<file path="config.mk">
export PLATFORM = asap7
export DESIGN_NAME = reaction_game_ctrl
export DESIGN_NICKNAME = d
export VERILOG_FILES = /design/src/rtl/reaction_game_ctrl_pkg.sv /design/src/rtl/reaction_game_ctrl_lfsr16.sv /design/src/rtl/reaction_game_ctrl.sv
export SDC_FILE = /design/constraint.sdc
export NUM_CORES = 1
export LEC_CHECK = 0
export ABC_AREA = 0
export BUFFER_PORTS_ARGS = -buffer_cell BUFx4_ASAP7_75t_R
export CELL_PAD_IN_SITES_DETAIL_PLACEMENT = 1
export CELL_PAD_IN_SITES_GLOBAL_PLACEMENT = 1
export CORE_MARGIN = 1
export CORE_UTILIZATION = 45
export CORNER = TC
export DETAILED_ROUTE_END_ITERATION = 8
export GPL_TIMING_DRIVEN = 0
export PLACE_DENSITY = 0.87
export REMOVE_ABC_BUFFERS = 1
export SLEW_MARGIN = 20
export SYNTH_ARGS = -nofsm -noshare
export SYNTH_HDL_FRONTEND = slang
export SYNTH_SLANG_ARGS = --single-unit
</file>
<file path="constraint.sdc">
# times in ps, capacitances in fF
create_clock -name clk_i -period 540 [get_ports clk_i]
set_input_delay 108 -clock clk_i [delete_from_list [all_inputs] [get_ports clk_i]]
set_output_delay 108 -clock clk_i [all_outputs]
set_load 3 [all_outputs]
</file>
<file path="src/rtl/reaction_game_ctrl_pkg.sv">
// Shared definitions for the reaction-time game controller.
// Holds the state encoding, the BCD saturation value, the LFSR feedback taps
// and the single-step LFSR helper used by the random-delay generator.
package reaction_game_ctrl_pkg;

    localparam logic [2:0] IDLE      = 3'd0;
    localparam logic [2:0] WAIT_RAND = 3'd1;
    localparam logic [2:0] TIMING    = 3'd2;
    localparam logic [2:0] DONE      = 3'd3;
    localparam logic [2:0] FOUL      = 3'd4;

    typedef enum logic [2:0] {
        S_IDLE      = IDLE,
        S_WAIT_RAND = WAIT_RAND,
        S_TIMING    = TIMING,
        S_DONE      = DONE,
        S_FOUL      = FOUL
    } state_e;

    localparam logic [11:0] BCD_MAX   = 12'h999;
    localparam logic [15:0] LFSR_TAPS = 16'hB400;

    // Right-shifting Galois step: the bit shifted out folds back onto the taps.
    function automatic logic [15:0] lfsr_step(input logic [15:0] s);
        return (s >> 1) ^ (s[0] ? LFSR_TAPS : 16'h0000);
    endfunction

endpackage

</file>
<file path="src/rtl/reaction_game_ctrl_lfsr16.sv">
// 16-bit Galois LFSR, advancing on every clock; source of the random delay.
// Ports:
//   clk_i    system clock
//   ar_i     synchronous active-high reset, loads SEED
//   state_o  current 16-bit LFSR state
module lfsr16
    import reaction_game_ctrl_pkg::*;
#(
    parameter logic [15:0] SEED = 16'hACE1
) (
    input  logic        clk_i,
    input  logic        ar_i,
    output logic [15:0] state_o
);

    logic [15:0] lfsr_q;
    logic [15:0] lfsr_d;

    assign lfsr_d  = lfsr_step(lfsr_q);
    assign state_o = lfsr_q;

    always_ff @(posedge clk_i) begin
        if (ar_i) begin
            lfsr_q <= SEED;
        end else begin
            lfsr_q <= lfsr_d;
        end
    end

endmodule

</file>
<file path="src/rtl/reaction_game_ctrl.sv">
// Reaction-time game sequencer.
// A go press arms a round and waits a pseudo-random number of milliseconds,
// then lights the go lamp and lets the external BCD counter run off the
// millisecond tick. A stop press captures the count and tracks the best time.
// Stopping before the lamp is a false start; a counter overflow ends the round
// with 999.
// Ports:
//   clk_i           system clock
//   ar_i            synchronous active-high reset
//   btn_go_i        go button level (synchronized)
//   btn_stop_i      stop button level (synchronized)
//   cnt_bcd_i       counter value {hundreds, tens, ones}
//   cnt_ovf_i       counter sitting at 999
//   ctr_clr_o       counter clear, held while waiting for the lamp
//   ctr_en_o        counter increment pulse, one per ms while timing
//   go_lamp_o       lamp, high while timing
//   result_bcd_o    last captured time
//   best_bcd_o      best valid time since reset
//   result_valid_o  high in DONE
//   false_start_o   high in FOUL
//   new_best_o      one-cycle pulse when best_bcd_o changes
//
// state     | meaning
// ----------+-----------------------------------------------
// IDLE      | after reset, waiting for the first go press
// WAIT_RAND | random pre-lamp delay running, counter held clear
// TIMING    | lamp lit, counter running
// DONE      | result captured, waiting for next go press
// FOUL      | stop pressed before the lamp, waiting for go
module reaction_game_ctrl
    import reaction_game_ctrl_pkg::*;
#(
    parameter int          TICK_DIV     = 10000,
    parameter int          MIN_DELAY_MS = 1000,
    parameter int          RAND_BITS    = 11,
    parameter logic [15:0] LFSR_SEED    = 16'hACE1
) (
    input  logic        clk_i,
    input  logic        ar_i,
    input  logic        btn_go_i,
    input  logic        btn_stop_i,
    input  logic [11:0] cnt_bcd_i,
    input  logic        cnt_ovf_i,
    output logic        ctr_clr_o,
    output logic        ctr_en_o,
    output logic        go_lamp_o,
    output logic [11:0] result_bcd_o,
    output logic [11:0] best_bcd_o,
    output logic        result_valid_o,
    output logic        false_start_o,
    output logic        new_best_o
);

    localparam int DIV_W = (TICK_DIV > 1) ? $clog2(TICK_DIV) : 1;
    localparam int DLY_W = $clog2(MIN_DELAY_MS + (1 << RAND_BITS));

    state_e             state_q, state_d;
    logic               go_prev_q, stop_prev_q;
    logic [DIV_W-1:0]   div_q, div_d;
    logic [DLY_W-1:0]   delay_q, delay_d;
    logic [11:0]        result_q, result_d;
    logic [11:0]        best_q, best_d;
    logic               new_best_q, new_best_d;

    logic [15:0]        lfsr_state;
    logic [DLY_W-1:0]   delay_load;
    logic               go_rise, stop_rise, ms_tick;
    logic               unused_lfsr;

    lfsr16 #(
        .SEED (LFSR_SEED)
    ) u_lfsr (
        .clk_i   (clk_i),
        .ar_i    (ar_i),
        .state_o (lfsr_state)
    );

    assign unused_lfsr = ^lfsr_state[15:RAND_BITS];

    assign go_rise    = btn_go_i & ~go_prev_q;
    assign stop_rise  = btn_stop_i & ~stop_prev_q;
    assign ms_tick    = (div_q == DIV_W'(TICK_DIV - 1));
    assign delay_load = DLY_W'(MIN_DELAY_MS) + DLY_W'(lfsr_state[RAND_BITS-1:0]);

    always_comb begin
        state_d    = state_q;
        delay_d    = delay_q;
        result_d   = result_q;
        best_d     = best_q;
        new_best_d = 1'b0;
        div_d      = ms_tick ? '0 : div_q + 1'b1;

        case (state_q)
            S_IDLE, S_DONE, S_FOUL: begin
                if (go_rise) begin
                    state_d = S_WAIT_RAND;
                    delay_d = delay_load;
                    div_d   = '0;
                end
            end
            S_WAIT_RAND: begin
                // A stop press beats expiry landing in the same cycle.
                if (stop_rise) begin
                    state_d = S_FOUL;
                end else if ((delay_q == '0) || (ms_tick && (delay_q == DLY_W'(1)))) begin
                    state_d = S_TIMING;
                    div_d   = '0;
                end else if (ms_tick) begin
                    delay_d = delay_q - 1'b1;
                end
            end
            S_TIMING: begin
                if (stop_rise) begin
                    state_d  = S_DONE;
                    result_d = cnt_bcd_i;
                    // Packed BCD orders the same as its decimal value.
                    if (cnt_bcd_i < best_q) begin
                        best_d     = cnt_bcd_i;
                        new_best_d = 1'b1;
                    end
                end else if (cnt_ovf_i) begin
                    state_d  = S_DONE;
                    result_d = BCD_MAX;
                end
            end
            default: begin
                state_d = S_IDLE;
            end
        endcase
    end

    always_ff @(posedge clk_i) begin
        if (ar_i) begin
            state_q     <= S_IDLE;
            go_prev_q   <= 1'b1;
            stop_prev_q <= 1'b1;
            div_q       <= '0;
            delay_q     <= '0;
            result_q    <= 12'h000;
            best_q      <= BCD_MAX;
            new_best_q  <= 1'b0;
        end else begin
            state_q     <= state_d;
            go_prev_q   <= btn_go_i;
            stop_prev_q <= btn_stop_i;
            div_q       <= div_d;
            delay_q     <= delay_d;
            result_q    <= result_d;
            best_q      <= best_d;
            new_best_q  <= new_best_d;
        end
    end

    assign ctr_clr_o      = (state_q == S_WAIT_RAND);
    assign go_lamp_o      = (state_q == S_TIMING);
    assign ctr_en_o       = go_lamp_o & ms_tick;
    assign result_valid_o = (state_q == S_DONE);
    assign false_start_o  = (state_q == S_FOUL);
    assign result_bcd_o   = result_q;
    assign best_bcd_o     = best_q;
    assign new_best_o     = new_best_q;

endmodule

</file>
<file path="asap7_excerpts/config.mk">
# Excerpt of asap7/config.mk
# A value set with ?= is a default, which the design's own settings replace.
export DONT_USE_CELLS          = *x1p*_ASAP7* *xp*_ASAP7*
export DONT_USE_CELLS          += SDF* ICG*
export IO_PLACER_H             ?= M4
export IO_PLACER_V             ?= M5
export MIN_ROUTING_LAYER       ?= M2
export MIN_CLK_ROUTING_LAYER   ?= M4
export MAX_ROUTING_LAYER       ?= M7
</file>
<file path="asap7_excerpts/tech.lef">
# Excerpt of asap7/lef/asap7_tech_1x_201209.lef
LAYER M2
  TYPE ROUTING ;
  DIRECTION HORIZONTAL ;
  WIDTH 0.018 ;
  PITCH 0.045 0.036 ;
END M2
LAYER M3
  TYPE ROUTING ;
  DIRECTION VERTICAL ;
  PITCH 0.036 ;
  WIDTH 0.018 ;
END M3
LAYER M4
  TYPE ROUTING ;
  DIRECTION HORIZONTAL ;
  PITCH 0.048 ;
  WIDTH 0.024 ;
END M4
LAYER M5
  TYPE ROUTING ;
  DIRECTION VERTICAL ;
  PITCH 0.048 ;
  WIDTH 0.024 ;
END M5
LAYER M6
  TYPE ROUTING ;
  DIRECTION HORIZONTAL ;
  PITCH 0.064 ;
  WIDTH 0.032 ;
END M6
LAYER M7
  TYPE ROUTING ;
  DIRECTION VERTICAL ;
  PITCH 0.064 ;
  WIDTH 0.032 ;
  TYPE ROUTING ;
  DIRECTION VERTICAL ;
END M7
# Excerpt of asap7/lef/asap7sc7p5t_28_R_1x_220121a.lef
SITE asap7sc7p5t
  CLASS CORE ;
  SIZE 0.054 BY 0.270 ;
END asap7sc7p5t
</file>
<file path="asap7_excerpts/setRC.tcl">
# Excerpt of asap7/setRC.tcl
# Resistance in kohm and capacitance in fF, per um of wire. Final timing uses extracted values instead.
set_layer_rc -layer M2 -resistance 4.62311E-02 -capacitance 1.84542E-01
set_layer_rc -layer M3 -resistance 3.63251E-02 -capacitance 1.53955E-01
set_layer_rc -layer M4 -resistance 2.03083E-02 -capacitance 1.89434E-01
set_layer_rc -layer M5 -resistance 1.93005E-02 -capacitance 1.71593E-01
set_layer_rc -layer M6 -resistance 1.18619E-02 -capacitance 1.76146E-01
set_layer_rc -layer M7 -resistance 1.25311E-02 -capacitance 1.47030E-01
set_wire_rc -signal -resistance 3.23151E-02 -capacitance 1.73323E-01
set_wire_rc -clock -resistance 5.13971E-02 -capacitance 1.44549E-01
</file>
<file path="asap7_excerpts/cells.lib">
/* An excerpt, not the whole library; the values are those that the flow read. Cells: for some kinds
   of gate, the type with the most instances after synthesis of run 1. It also covers part of the
   worst setup path after synthesis of run 1. Some of that path's arcs have their delay table, with
   only the index points near the path's slews and loads. Of an arc's conditions, only those that
   set its delay on the path are kept. All files have the units and conditions of the first.
   Everything else is left out. */
/* asap7/lib/NLDM/asap7sc7p5t_AO_RVT_TT_nldm_211120.lib.gz */
library (asap7sc7p5t_AO_RVT_TT_nldm_211120) {
  delay_model : table_lookup;
  capacitive_load_unit (1,ff);
  leakage_power_unit : "1pW";
  time_unit : "1ps";
  voltage_unit : "1V";
  nom_temperature : 25;
  nom_voltage : 0.7;
  operating_conditions (PVT_0P7V_25C) {
    process : 1;
    temperature : 25;
    voltage : 0.7;
  }
  lu_table_template (delay_template_7x7_x1) {
    variable_1 : input_net_transition;
    variable_2 : total_output_net_capacitance;
  }
  cell (AO211x2_ASAP7_75t_R) {
    area : 0.23328;
    pin (Y) {
      direction : output;
      function : "(A1 * A2) + (B) + (C)";
      max_capacitance : 92.16;
      timing () {
        related_pin : "B";
        timing_sense : positive_unate;
        timing_type : combinational;
        when : "(A1 * !A2 * !C)";
        cell_rise (delay_template_7x7_x1) {
          index_1 ("5, 10, 20");
          index_2 ("1.44, 2.88, 5.76, 11.52");
          values ( \
            "22.8319, 26.4972, 32.835, 44.5765", \
            "24.521, 28.1776, 34.5145, 46.2564", \
            "27.9248, 31.5754, 37.909, 49.658" \
          );
        }
      }
    }
    pin (A1) {
      direction : input;
      capacitance : 0.904652;
    }
    pin (A2) {
      direction : input;
      capacitance : 0.85239;
    }
    pin (B) {
      direction : input;
      capacitance : 0.820134;
    }
    pin (C) {
      direction : input;
      capacitance : 0.859869;
    }
  }
}
/* asap7/lib/NLDM/asap7sc7p5t_INVBUF_RVT_TT_nldm_220122.lib.gz */
library (asap7sc7p5t_INVBUF_RVT_TT_nldm_211120) {
  lu_table_template (delay_template_7x7_x1) {
    variable_1 : input_net_transition;
    variable_2 : total_output_net_capacitance;
  }
  cell (BUFx3_ASAP7_75t_R) {
    area : 0.08748;
    pin (Y) {
      direction : output;
      function : "A";
      max_capacitance : 92.16;
      timing () {
        related_pin : "A";
        timing_sense : positive_unate;
        timing_type : combinational;
        cell_rise (delay_template_7x7_x1) {
          index_1 ("20, 40, 80");
          index_2 ("5.76, 11.52");
          values ( \
            "26.961, 34.7612", \
            "32.3295, 40.228", \
            "39.5581, 47.4627" \
          );
        }
      }
    }
    pin (A) {
      direction : input;
      capacitance : 0.62959;
    }
  }
  cell (INVx1_ASAP7_75t_R) {
    area : 0.04374;
    leakage_power () {
      value : 51.1588;
    }
    pin (Y) {
      direction : output;
      function : "!A";
      max_capacitance : 46.08;
    }
    pin (A) {
      direction : input;
      capacitance : 0.619928;
    }
  }
}
/* asap7/lib/NLDM/asap7sc7p5t_OA_RVT_TT_nldm_211120.lib.gz */
library (asap7sc7p5t_OA_RVT_TT_nldm_211120) {
  cell (OA211x2_ASAP7_75t_R) {
    area : 0.11664;
    leakage_power () {
      value : 158.446;
    }
    pin (Y) {
      direction : output;
      function : "(A1 * B * C) + (A2 * B * C)";
      max_capacitance : 92.16;
    }
    pin (A1) {
      direction : input;
      capacitance : 0.488092;
    }
    pin (A2) {
      direction : input;
      capacitance : 0.516908;
    }
    pin (B) {
      direction : input;
      capacitance : 0.393812;
    }
    pin (C) {
      direction : input;
      capacitance : 0.404454;
    }
  }
}
/* asap7/lib/NLDM/asap7sc7p5t_SEQ_RVT_TT_nldm_220123.lib */
library (asap7sc7p5t_SEQ_RVT_TT_nldm_220123) {
  cell (DFFHQNx1_ASAP7_75t_R) {
    area : 0.2916;
    leakage_power () {
      value : 229.737;
    }
    pin (QN) {
      direction : output;
      function : "IQN";
      max_capacitance : 46.08;
    }
    pin (CLK) {
      direction : input;
      capacitance : 0.474736;
    }
    pin (D) {
      direction : input;
      capacitance : 0.558822;
    }
    ff (IQN,IQNN) {
      clocked_on : "CLK";
      next_state : "!D";
    }
  }
}
/* asap7/lib/NLDM/asap7sc7p5t_SIMPLE_RVT_TT_nldm_211120.lib.gz */
library (asap7sc7p5t_SIMPLE_RVT_TT_nldm_211120) {
  lu_table_template (delay_template_7x7_x1) {
    variable_1 : input_net_transition;
    variable_2 : total_output_net_capacitance;
  }
  cell (AND3x1_ASAP7_75t_R) {
    area : 0.08748;
    leakage_power () {
      value : 100.76;
    }
    pin (Y) {
      direction : output;
      function : "(A * B * C)";
      max_capacitance : 46.08;
    }
    pin (A) {
      direction : input;
      capacitance : 0.589755;
    }
    pin (B) {
      direction : input;
      capacitance : 0.553015;
    }
    pin (C) {
      direction : input;
      capacitance : 0.55229;
    }
  }
  cell (AND5x1_ASAP7_75t_R) {
    area : 0.11664;
    pin (Y) {
      direction : output;
      function : "(A * B * C * D * E)";
      max_capacitance : 368.64;
      timing () {
        related_pin : "A";
        timing_sense : positive_unate;
        timing_type : combinational;
        cell_rise (delay_template_7x7_x1) {
          index_1 ("20, 40, 80");
          index_2 ("5.76, 11.52, 23.04");
          values ( \
            "58.4816, 82.0331, 127.709", \
            "63.8205, 87.3879, 133.071", \
            "71.99, 95.6801, 141.429" \
          );
        }
      }
      timing () {
        related_pin : "D";
        timing_sense : positive_unate;
        timing_type : combinational;
        cell_rise (delay_template_7x7_x1) {
          index_1 ("10, 20, 40");
          index_2 ("5.76, 11.52");
          values ( \
            "61.2407, 84.7712", \
            "63.0427, 86.5839", \
            "66.12, 89.6583" \
          );
        }
      }
    }
    pin (A) {
      direction : input;
      capacitance : 0.515454;
    }
    pin (B) {
      direction : input;
      capacitance : 0.467662;
    }
    pin (C) {
      direction : input;
      capacitance : 0.466734;
    }
    pin (D) {
      direction : input;
      capacitance : 0.468173;
    }
    pin (E) {
      direction : input;
      capacitance : 0.505024;
    }
  }
  cell (NAND2x1_ASAP7_75t_R) {
    area : 0.08748;
    leakage_power () {
      value : 91.2355;
    }
    pin (Y) {
      direction : output;
      function : "(!A) + (!B)";
      max_capacitance : 46.08;
    }
    pin (A) {
      direction : input;
      capacitance : 0.990183;
    }
    pin (B) {
      direction : input;
      capacitance : 0.990331;
    }
  }
  cell (OR2x2_ASAP7_75t_R) {
    area : 0.08748;
    pin (Y) {
      direction : output;
      function : "(A) + (B)";
      max_capacitance : 92.16;
      timing () {
        related_pin : "B";
        timing_sense : positive_unate;
        timing_type : combinational;
        cell_rise (delay_template_7x7_x1) {
          index_1 ("20, 40");
          index_2 ("1.44, 2.88");
          values ( \
            "22.9323, 26.2979", \
            "28.5069, 31.9444" \
          );
        }
      }
    }
    pin (A) {
      direction : input;
      capacitance : 0.506717;
    }
    pin (B) {
      direction : input;
      capacitance : 0.520764;
    }
  }
  cell (XOR2x2_ASAP7_75t_R) {
    area : 0.16038;
    pin (Y) {
      direction : output;
      function : "(A * !B) + (!A * B)";
      max_capacitance : 92.16;
      timing () {
        related_pin : "A";
        timing_sense : negative_unate;
        timing_type : combinational;
        when : "B";
        cell_rise (delay_template_7x7_x1) {
          index_1 ("5, 10");
          index_2 ("1.44, 2.88");
          values ( \
            "32.1664, 35.9781", \
            "33.7981, 37.603" \
          );
        }
      }
    }
    pin (A) {
      direction : input;
      capacitance : 0.920837;
    }
    pin (B) {
      direction : input;
      capacitance : 0.972031;
    }
  }
}
</file>
* Use of the excerpt's cells after synthesis of run 1
** Cells by type
- DFFHQNx1 :: number 72, area of all instances 20.995 um^2
- NAND2x1 :: number 48, area of all instances 4.199 um^2
- INVx1 :: number 41, area of all instances 1.793 um^2
- AND3x1 :: number 23, area of all instances 2.012 um^2
- OA211x2 :: number 21, area of all instances 2.449 um^2
- OR2x2 :: number 15, area of all instances 1.312 um^2
- XOR2x2 :: number 9, area of all instances 1.443 um^2
- AND5x1 :: number 5, area of all instances 0.583 um^2
- AO211x2 :: number 1, area of all instances 0.233 um^2
- BUFx3 :: number 1, area of all instances 0.087 um^2
- other types (24) :: number 149, area of all instances 15.440 um^2
- total :: number 385, area of all instances 50.549 um^2

* Cell delays on the worst setup path before layout of run 1
No wires, ideal clock.
** Launch
- Path kind :: input to register
- Arrival at the input port :: 108.0 ps
** Arcs
- XOR2x2 :: arc A -> Y, edges fall -> rise, input transition 0.0 ps, fanout 2, load 1.04 fF, cell delay 29.5 ps, arrival at the output 137.5 ps
- AND5x1 :: arc D -> Y, edges rise -> rise, input transition 11.5 ps, fanout 2, load 1.40 fF, cell delay 43.7 ps, arrival at the output 181.2 ps
- AND5x1 :: arc A -> Y, edges rise -> rise, input transition 22.5 ps, fanout 1, load 0.81 fF, cell delay 38.9 ps, arrival at the output 220.1 ps
- AO211x2 :: arc B -> Y, edges rise -> rise, input transition 17.5 ps, fanout 7, load 3.77 fF, cell delay 32.7 ps, arrival at the output 252.7 ps
- BUFx3 :: arc A -> Y, edges rise -> rise, input transition 23.1 ps, fanout 10, load 9.42 fF, cell delay 32.7 ps, arrival at the output 285.5 ps
- OR2x2 :: arc B -> Y, edges rise -> rise, input transition 31.7 ps, fanout 1, load 0.56 fF, cell delay 24.1 ps, arrival at the output 309.6 ps
- AO21x1 :: arc A1 -> Y, edges rise -> rise, input transition 8.0 ps, fanout 1, load 0.56 fF, cell delay 16.8 ps, arrival at the output 326.3 ps
** At the end point
- Arrival time :: 326.3 ps
- Data required time :: 520.3 ps
- Path slack :: 194.0 ps

==> flow_summary.toml, run 1 <==
[routing]
vias = 3543
drt-total-wl_um = 970
drc = 0
first_pass_iters = 3
antenna_left = 0
drt_iter0_drc = 91
wire_per_inst_um = 1.91
viasPerCell = 6.96

[clock_tree]
root_buffer = "BUFx2"
numClockSinks = 72
cts_buffer_depth = 2
cts_tree = "done"
htree_levels = 3
clock_latency_ps = 68
cts.clk_slew.worst_paths_ps = 42
cts_buffers = 9

[global_routing]
grt_pass1_vias = 3495
grt_pass1_wl_um = 1620
groute.usage.overall_pct = 7.67
globalRouteOverflowTotal = 0
grt_max_degree = 28

[die]
core_region_area_um2 = 108
top_level_ports = 47
dieArea_um2 = 159
die_h_um = 12.6
rows = 38
die_w_um = 12.6
initial_utilization_pct = 46.8

[power_and_ir_drop]
p_per_area_nw_per_um2 = 10200
power_leakage_uw = 0.0561
ir_drop_v = 0.00417

[worst_setup_path]
cp.depth = 4
path_cells = "INVx1, OR3x2, INVx1, BUFx4"
crit_path_end_kind = "output port"
crit_start = "state_q[2]$_SDFFE_PP0P_"
timing.rr.start = "state_q[2]$_SDFFE_PP0P_"
setup.worst_path.end = "ctr_clr_o"
crit_path_max_incr_delay_ps = 72
crit_type = "flip-flop to output port"
path_max_fanout = 25
worst-path-buf-inv = 3
reg2reg_slack_ps = 153
crit_top_cell = "INVx1"
reg2reg_to = "delay_q[7]$_SDFFE_PP0P_"
critPathLaunchType = "flip-flop"
slowest_stage = "DFFHQNx1"
critPathTopFamily = "buffers and inverters"
crit_required_ps = 432
cp.arrival_ps = 366
r2r_cells = 6

[synthesis]
avgSynthCellArea_um2 = 0.131
syn_inst = 385
ys_top_cells_by_area = "DFFHQNx1 42%, NAND2x1 8.3%, OA211x2 4.8%"
synth-seq-area-share_pct = 41.5
async_flop_share_pct = 0
synth_top_area_share_pct = 41.5
ys.flop_type = "DFFHQNx1"
yosysUniqueCellTypes = 34
ys_ff_latch = 72
yosys.area.top_type = "DFFHQNx1"
netlist_area_um2 = 50.5
yosysWarnings = 1

[final_layout]
instances_no_fill = 509
antennaDiodeCount = 0
design_area_um2 = 59.7
drive_gt1_share_pct = 34.4
syn2layout_area_growth_pct = 18.1
utilization_pct = 55.3
nNetsFinal = 445

[sta]
max_freq_mhz = 2110
relSlewSlack_pct = 63.4
min_period_ps = 474
finalSetupViolations = 0
hold_violations = 0
fin_skew_ps = 8.56
finalMaxSlewViolations = 0
tns_ps = 0
period_share_pct = 87.9
worst_pin_slew_ps = 117
rsz0062_at_grt = "false"

[placed_design]
place_area_um2 = 56.6
portBuffers = 46
gp_congestion = 0.544
dp.cells = 493
hpwl_um = 687

[worst_hold_path]
hold_path_class = "flip-flop to flip-flop"
worstHoldPathCells = 1

[run_status]
outcome = "completed"

[flow_run]
drv_cap = 0
-- kinds of logic (layout without fill, tap and decap cells) --
group,after synthesis,after routing,synth area share [%]
buf+inv,57,105,5.88
compound gates,88,88,20.1
simple gates,152,152,27.5
xor+xnor,15,15,4.79
fa+ha+maj,1,1,0.260
flops,72,72,41.5
-- stage by stage --
stage / total power (uW) / setup WS [ps] / hold WS (ps)
final: 612 / 65.6 / 43.5
after global placement: 437 / 99.7 / 46.4
after detailed placement: 441 / 100 / 46.5
after floorplan: 402 / 169 / 45.7
after CTS: 613 / 17.5 / 44.7
after global routing: 630 / 48.3 / 45.4
-- sequential cells by signal, summed over array words and instances (netlist names) --
register,flops
best_bcd_o,12
delay_q,12
div_q,14
go_prev_q,1
new_best_o,1
result_bcd_o,12
state_q,3
stop_prev_q,1
u_lfsr.state_o,16
-- layout make-up --
class | count | area [um2]
fill | 727 | 48.3
multi-input combinational | 256 | 26.6
sequential | 72 | 21.0
timing repair buffer | 48 | 4.99
clock buffer | 15 | 3.05
tap | 76 | 2.22
inverter | 41 | 1.79
clock inverter | 1 | 0.0729
-- Yosys cell counts, types with 2 or more instances --
| library cell | number |
|---|---|
| DFFHQNx1 | 72 |
| AO32x1 | 9 |
| INVx1 | 41 |
| OAI21x1 | 8 |
| XNOR2x2 | 5 |
| NOR3x1 | 2 |
| AOI211x1 | 2 |
| OR3x1 | 12 |
| OA21x2 | 10 |
| NOR2x1 | 15 |
| AO22x1 | 5 |
| AND4x1 | 9 |
| AND3x1 | 23 |
| AO21x1 | 19 |
| OA22x2 | 2 |
| NAND2x1 | 48 |
| OR5x1 | 2 |
| AOI21x1 | 7 |
| OA211x2 | 21 |
| AND2x2 | 18 |
| XOR2x2 | 9 |
| AND5x1 | 5 |
| BUFx2 | 15 |
| OR4x1 | 2 |
| OR2x2 | 15 |
-- how the worst min path moves through the flow --
stage	end	slack, ps	start
floorplan	u_lfsr.state_o[11]$_SDFF_PP1_	46	u_lfsr.state_o[12]$_SDFF_PP0_
global placement	u_lfsr.state_o[11]$_SDFF_PP1_	46	u_lfsr.state_o[12]$_SDFF_PP0_
detailed placement	u_lfsr.state_o[11]$_SDFF_PP1_	46	u_lfsr.state_o[12]$_SDFF_PP0_
CTS	u_lfsr.state_o[0]$_SDFF_PP1_	45	u_lfsr.state_o[1]$_SDFF_PP0_
global route	u_lfsr.state_o[11]$_SDFF_PP1_	45	u_lfsr.state_o[12]$_SDFF_PP0_
finish	u_lfsr.state_o[0]$_SDFF_PP1_	44	u_lfsr.state_o[1]$_SDFF_PP0_
-- layer usage --
| layer | wire length (um) | GRT usage, % | up-vias |
|---|---|---|---|
| M7 | 0 | 0 | - |
| M5 | 26 | 2.80 | 0 |
| M6 | 0 | 0 | 0 |
| M1 | - | - | 1412 |
| M3 | 486 | 15.7 | 151 |
| M2 | 393 | 16.5 | 1949 |
| M4 | 63 | 2.42 | 31 |
-- repair_timing --
item,4_1_cts,5_1_grt
endpoints found under the setup margin,0,1
setup buffers,0,0
hold buffers,0,0
gates resized for setup,0,1
-- cell usage in the layout, fill, tap and decap left out, drive strengths merged, types with 7 or more instances in the layout --
master and instances:
DFFHQN 72, BUF 63, NAND2 48, INV 42, AND3 23, OA211 21, AO21 19, AND2 18
NOR2 15, OR2 15, OR3 12, OA21 10, AND4 9, AO32 9, XOR2 9, OAI21 8
AOI21 7
-- power by group --
group	internal [uW]	switching, uW
combinational	102	116
sequential	192	24.4
clock	117	60.3
total	411	201
(Power assumes the default switching activity.)
==> inputs of run 2 (changes only) <==
--- a/config.mk
+++ b/config.mk
@@ -10,11 +10,11 @@
 export CELL_PAD_IN_SITES_DETAIL_PLACEMENT = 1
 export CELL_PAD_IN_SITES_GLOBAL_PLACEMENT = 1
 export CORE_MARGIN = 1
-export CORE_UTILIZATION = 45
+export CORE_UTILIZATION = 43
 export CORNER = TC
 export DETAILED_ROUTE_END_ITERATION = 8
 export GPL_TIMING_DRIVEN = 0
-export PLACE_DENSITY = 0.87
+export PLACE_DENSITY = 0.84
 export REMOVE_ABC_BUFFERS = 1
 export SLEW_MARGIN = 20
 export SYNTH_ARGS = -nofsm -noshare
==> run 2 against run 1 <==
Routed wire length fell by 2.5%. Highest routed layer unchanged. Core utilization down 3.8 points. Fmax shrank 7.7%. Sequential power is essentially flat. Cell count is 0.20% lower. Hold slack better by 1.1 ps. Count of clock-buffer cells in the layout shrank 2. Clock power down 26%. Largest power group unchanged.
==> flow_summary.toml, run 2 (synthesis results as in run 1) <==
[sta]
finalMaxSlewViolations = 0
fin_skew_ps = 4.58
finalSetupViolations = 0
min_period_ps = 514
hold_violations = 0
period_share_pct = 95.2
worst_hold_slack_ps = 44.6
max_freq_mhz = 1940
rsz0062_at_grt = "false"
tns_ps = 0
relSlewSlack_pct = 41.0
setup_ws_ps = 25.8
worst_pin_slew_ps = 189

[clock_tree]
cts_setup_buffers = 0
ctsHoldBuffers = 0
numClockSinks = 72
cts_buffers = 9
post_cts_resized = 0
htree_levels = 3
cts_tree = "done"
clock_latency_ps = 63
root_buffer = "BUFx4"
cts_buffer_depth = 2
cts.clk_slew.worst_paths_ps = 23

[global_routing]
grt_pass1_wl_um = 1580
globalRouteOverflowTotal = 0
groute.usage.overall_pct = 7.33
grt_pass1_vias = 3407
grt_max_degree = 38

[die]
initial_utilization_pct = 44.4
die_w_um = 12.8
die_h_um = 12.8
dieArea_um2 = 165
rows = 39
top_level_ports = 47
core_region_area_um2 = 114

[worst_setup_path]
path_cells = "INVx1, OR3x1, INVx1, BUFx4"
crit_required_ps = 432
crit_top_cell = "INVx1"
crit_path_end_kind = "output port"
critPathLaunchType = "flip-flop"
path_max_fanout = 25
cp.arrival_ps = 406
worst-path-buf-inv = 3
critPathTopFamily = "buffers and inverters"
crit_path_max_incr_delay_ps = 91
crit_type = "flip-flop to output port"
slowest_stage = "OR3x1"

[routing]
vias = 3440
wire_per_inst_um = 1.86
antenna_left = 0
viasPerCell = 6.77
drt-total-wl_um = 946
wl_m2_um = 412
wl_m3_um = 455
drc = 0
first_pass_iters = 3
drt_iter0_drc = 38
wl_m4_um = 51

[power_and_ir_drop]
power_leakage_uw = 0.0540
ir_drop_v = 0.00457
p_per_area_nw_per_um2 = 9650

[placed_design]
gp_congestion = 0.531
place_area_um2 = 56.4
portBuffers = 46
hpwl_um = 673
dp_slack_ps = 96.3

[final_layout]
syn2layout_area_growth_pct = 15.7
drive_gt1_share_pct = 34.0
final_cell_mix = "72 x DFFHQNx1, 55 x BUFx4, 48 x NAND2x1"
antennaDiodeCount = 0
nNetsFinal = 443
layout_commonest_cell = "DFFHQNx1"
largest_register_ffs = 16
design_area_um2 = 58.5

[flow_run]
drv_cap = 0

[worst_hold_path]
hold_path_class = "flip-flop to flip-flop"

[run_status]
outcome = "completed"
-- run 2: cell types whose count changed in the layout (fill, tap and decap cells not counted), sizes merged --
cell  before  now
BUF       63   59
INV       42   43
-- run 2: layer usage --
metal / part of all wire, % / track usage [%] / up-vias
M1: - / - / 1406
M2: 44 / 17.0 / 1907
M3: 48 / 14.2 / 101
M4: 5.4 / 2.17 / 26
M5: 2.7 / 2.52 / 0
M6: 0 / 0 / 0
M7: 0 / 0 / -
-- run 2: path summary, 6_finish.rpt --
path                                  from                             to  slack, ps  cells after the start
min          u_lfsr.state_o[12]$_SDFF_PP0_  u_lfsr.state_o[11]$_SDFF_PP1_         45                      1
min reg2reg  u_lfsr.state_o[12]$_SDFF_PP0_  u_lfsr.state_o[11]$_SDFF_PP1_         45                      1
max                state_q[2]$_SDFFE_PP0P_                      ctr_clr_o         26                      4
max reg2reg        state_q[2]$_SDFFE_PP0P_        delay_q[7]$_SDFFE_PP0P_        128                      6
-- run 2: metrics by stage --
stage          instances  total power [uW]  utilization (%)
2_1_floorplan        369               402                -
3_3_place_gp         493               437             49.5
3_5_place_dp         493               441             49.6
4_1_cts              508               567             51.4
5_1_grt              508               585             51.4
6_report             508               564             51.4
-- run 2: final cells by class --
type,count,area [um2]
Tap cell,78,2.27
Fill cell,762,55.2
Clock buffer,13,1.97
Inverter,41,1.81
Sequential cell,72,21.0
Multi-Input combinational cell,256,26.6
Timing Repair Buffer,46,4.69
Clock inverter,2,0.175
-- run 2: power by group --
part,internal (uW),switching (uW),total (uW)
combinational,102,115,217
clock,73.3,57.3,131
sequential,193,23.7,216
total,368,196,564
-- run 2: worst register-to-register path, stage delays in order, from the launching register on --
cell	delay, ps
DFFHQNx1	68
INVx1	28
OR3x1	91
OA21x2	50
OA211x2	74
OA211x2	73
OA21x2	24
==> inputs of run 3 (changes only) <==
--- a/config.mk
+++ b/config.mk
@@ -15,7 +15,6 @@
 export DETAILED_ROUTE_END_ITERATION = 8
 export GPL_TIMING_DRIVEN = 0
 export PLACE_DENSITY = 0.84
-export REMOVE_ABC_BUFFERS = 1
 export SLEW_MARGIN = 20
 export SYNTH_ARGS = -nofsm -noshare
 export SYNTH_HDL_FRONTEND = slang
==> run 3 against run 2 <==
Hold slack improved by 1.8 ps. Critical endpoint unchanged. Sequential power barely moved. Global-route usage rose by 0.64 points.
==> flow_summary.toml, run 3 (synthesis results as in run 1) <==
[routing]
drt-total-wl_um = 1040
wl_m4_um = 75
wl_m3_um = 517
wire_per_inst_um = 1.98
viasPerCell = 6.79
vias = 3557
drc = 0
first_pass_iters = 3
antenna_left = 0
wl_m2_um = 421
drt_iter0_drc = 68

[final_layout]
drive_gt1_share_pct = 36.1
utilization_pct = 51.9
nNetsFinal = 458
antennaDiodeCount = 0
layout_commonest_cell = "DFFHQNx1"
instances_no_fill = 524
largest_register_ffs = 16
design_area_um2 = 59.0
final_cell_mix = "72 x DFFHQNx1, 54 x BUFx4, 48 x NAND2x1"
syn2layout_area_growth_pct = 16.8

[die]
top_level_ports = 47
core_region_area_um2 = 114
rows = 39
dieArea_um2 = 165
initial_utilization_pct = 44.4
die_h_um = 12.8
die_w_um = 12.8

[power_and_ir_drop]
ir_drop_v = 0.00313
power_leakage_uw = 0.0544
p_per_area_nw_per_um2 = 9280

[global_routing]
globalRouteOverflowTotal = 0
groute.usage.overall_pct = 7.97
grt_pass1_wl_um = 1690
grt_max_degree = 14
grt_pass1_vias = 3553

[worst_setup_path]
setup.worst_path.end = "ctr_clr_o"
path_max_fanout = 10
path_cells = "INVx1, OR3x1, INVx1, BUFx2, BUFx4"
crit_start = "state_q[2]$_SDFFE_PP0P_"
crit_path_max_incr_delay_ps = 68
cp.arrival_ps = 311
crit_top_cell = "INVx1"
reg2reg_to = "delay_q[5]$_SDFFE_PP0P_"
timing.rr.start = "state_q[2]$_SDFFE_PP0P_"
r2r_cells = 7
critPathLaunchType = "flip-flop"
crit_path_end_kind = "output port"
crit_type = "flip-flop to output port"
slowest_stage = "DFFHQNx1"
reg2reg_slack_ps = 208
crit_required_ps = 432

[clock_tree]
cts.clk_slew.worst_paths_ps = 24
cts_buffer_depth = 2
cts_tree = "done"
cts_setup_buffers = 0
post_cts_resized = 0
root_buffer = "BUFx4"
numClockSinks = 72
htree_levels = 3
cts_buffers = 9
ctsHoldBuffers = 0
clock_latency_ps = 64

[flow_run]
drv_cap = 0

[placed_design]
dp_slack_ps = 146
gp_congestion = 0.519
place_area_um2 = 57.4
hpwl_um = 789
portBuffers = 45
dp.cells = 508

[sta]
finalMaxSlewViolations = 0
tns_ps = 0
period_share_pct = 77.5
setup_ws_ps = 121
rsz0062_at_grt = "false"
max_freq_mhz = 2390
fin_skew_ps = 4.48
min_period_ps = 419
finalSetupViolations = 0
hold_violations = 0
worst_pin_slew_ps = 64.3
relSlewSlack_pct = 79.9

[synthesis]
synth_fp_nets = 402

[run_status]
outcome = "completed"

[worst_hold_path]
hold_path_class = "flip-flop to flip-flop"
-- run 3: cell types whose count changed in the layout (fill, tap and decap cells not counted), sizes merged --
cell / change
INV: +4
BUF: +12
-- run 3: cell type report --
class / count / area [um2]
Buffer: 16 / 1.18
Clock buffer: 10 / 1.12
Clock inverter: 6 / 0.510
Fill cell: 788 / 54.7
Inverter: 41 / 1.79
Multi-Input combinational cell: 256 / 26.6
Sequential cell: 72 / 21.0
Tap cell: 78 / 2.27
Timing Repair Buffer: 45 / 4.59
-- run 3: through the flow --
| stage | power, uW | hold WS, ps |
|---|---|---|
| detailed placement | 451 | 46.8 |
| global route | 568 | 48.6 |
| CTS | 551 | 46.3 |
| floorplan | 412 | 45.7 |
| global placement | 448 | 46.2 |
| finish | 548 | 46.3 |
-- run 3: routing by layer --
| layer | vias to the layer above | track usage [%] | share of wire, % |
|---|---|---|---|
| M1 | 1437 | - | - |
| M7 | - | 0 | 0 |
| M3 | 149 | 16.1 | 50 |
| M2 | 1941 | 17.9 | 40 |
| M5 | 0 | 2.84 | 2.4 |
| M4 | 30 | 2.01 | 7.2 |
| M6 | 0 | 0 | 0 |
-- run 3: worst min path at each step --
stage	from	endpoint	cells past startpoint
final	u_lfsr.state_o[12]$_SDFF_PP0_	u_lfsr.state_o[11]$_SDFF_PP1_	1
after global routing	u_lfsr.state_o[15]$_SDFF_PP1_	u_lfsr.state_o[14]$_SDFF_PP0_	1
after CTS	u_lfsr.state_o[12]$_SDFF_PP0_	u_lfsr.state_o[11]$_SDFF_PP1_	1
after detailed placement	u_lfsr.state_o[12]$_SDFF_PP0_	u_lfsr.state_o[11]$_SDFF_PP1_	1
after global placement	u_lfsr.state_o[12]$_SDFF_PP0_	u_lfsr.state_o[11]$_SDFF_PP1_	1
after floorplan	u_lfsr.state_o[12]$_SDFF_PP0_	u_lfsr.state_o[11]$_SDFF_PP1_	1
-- run 3: power by group --
part | switching [uW] | internal [uW]
clock | 60.1 | 43.1
combinational | 121 | 107
sequential | 23.7 | 193
-- run 3: critical path: cells and delay by family (launching register included) --
| family | cells | cell delay, ps |
|---|---|---|
| flip-flops | 1 | 68 |
| buffers and inverters | 4 | 125 |
| AND/OR/NAND/NOR | 1 | 51 |
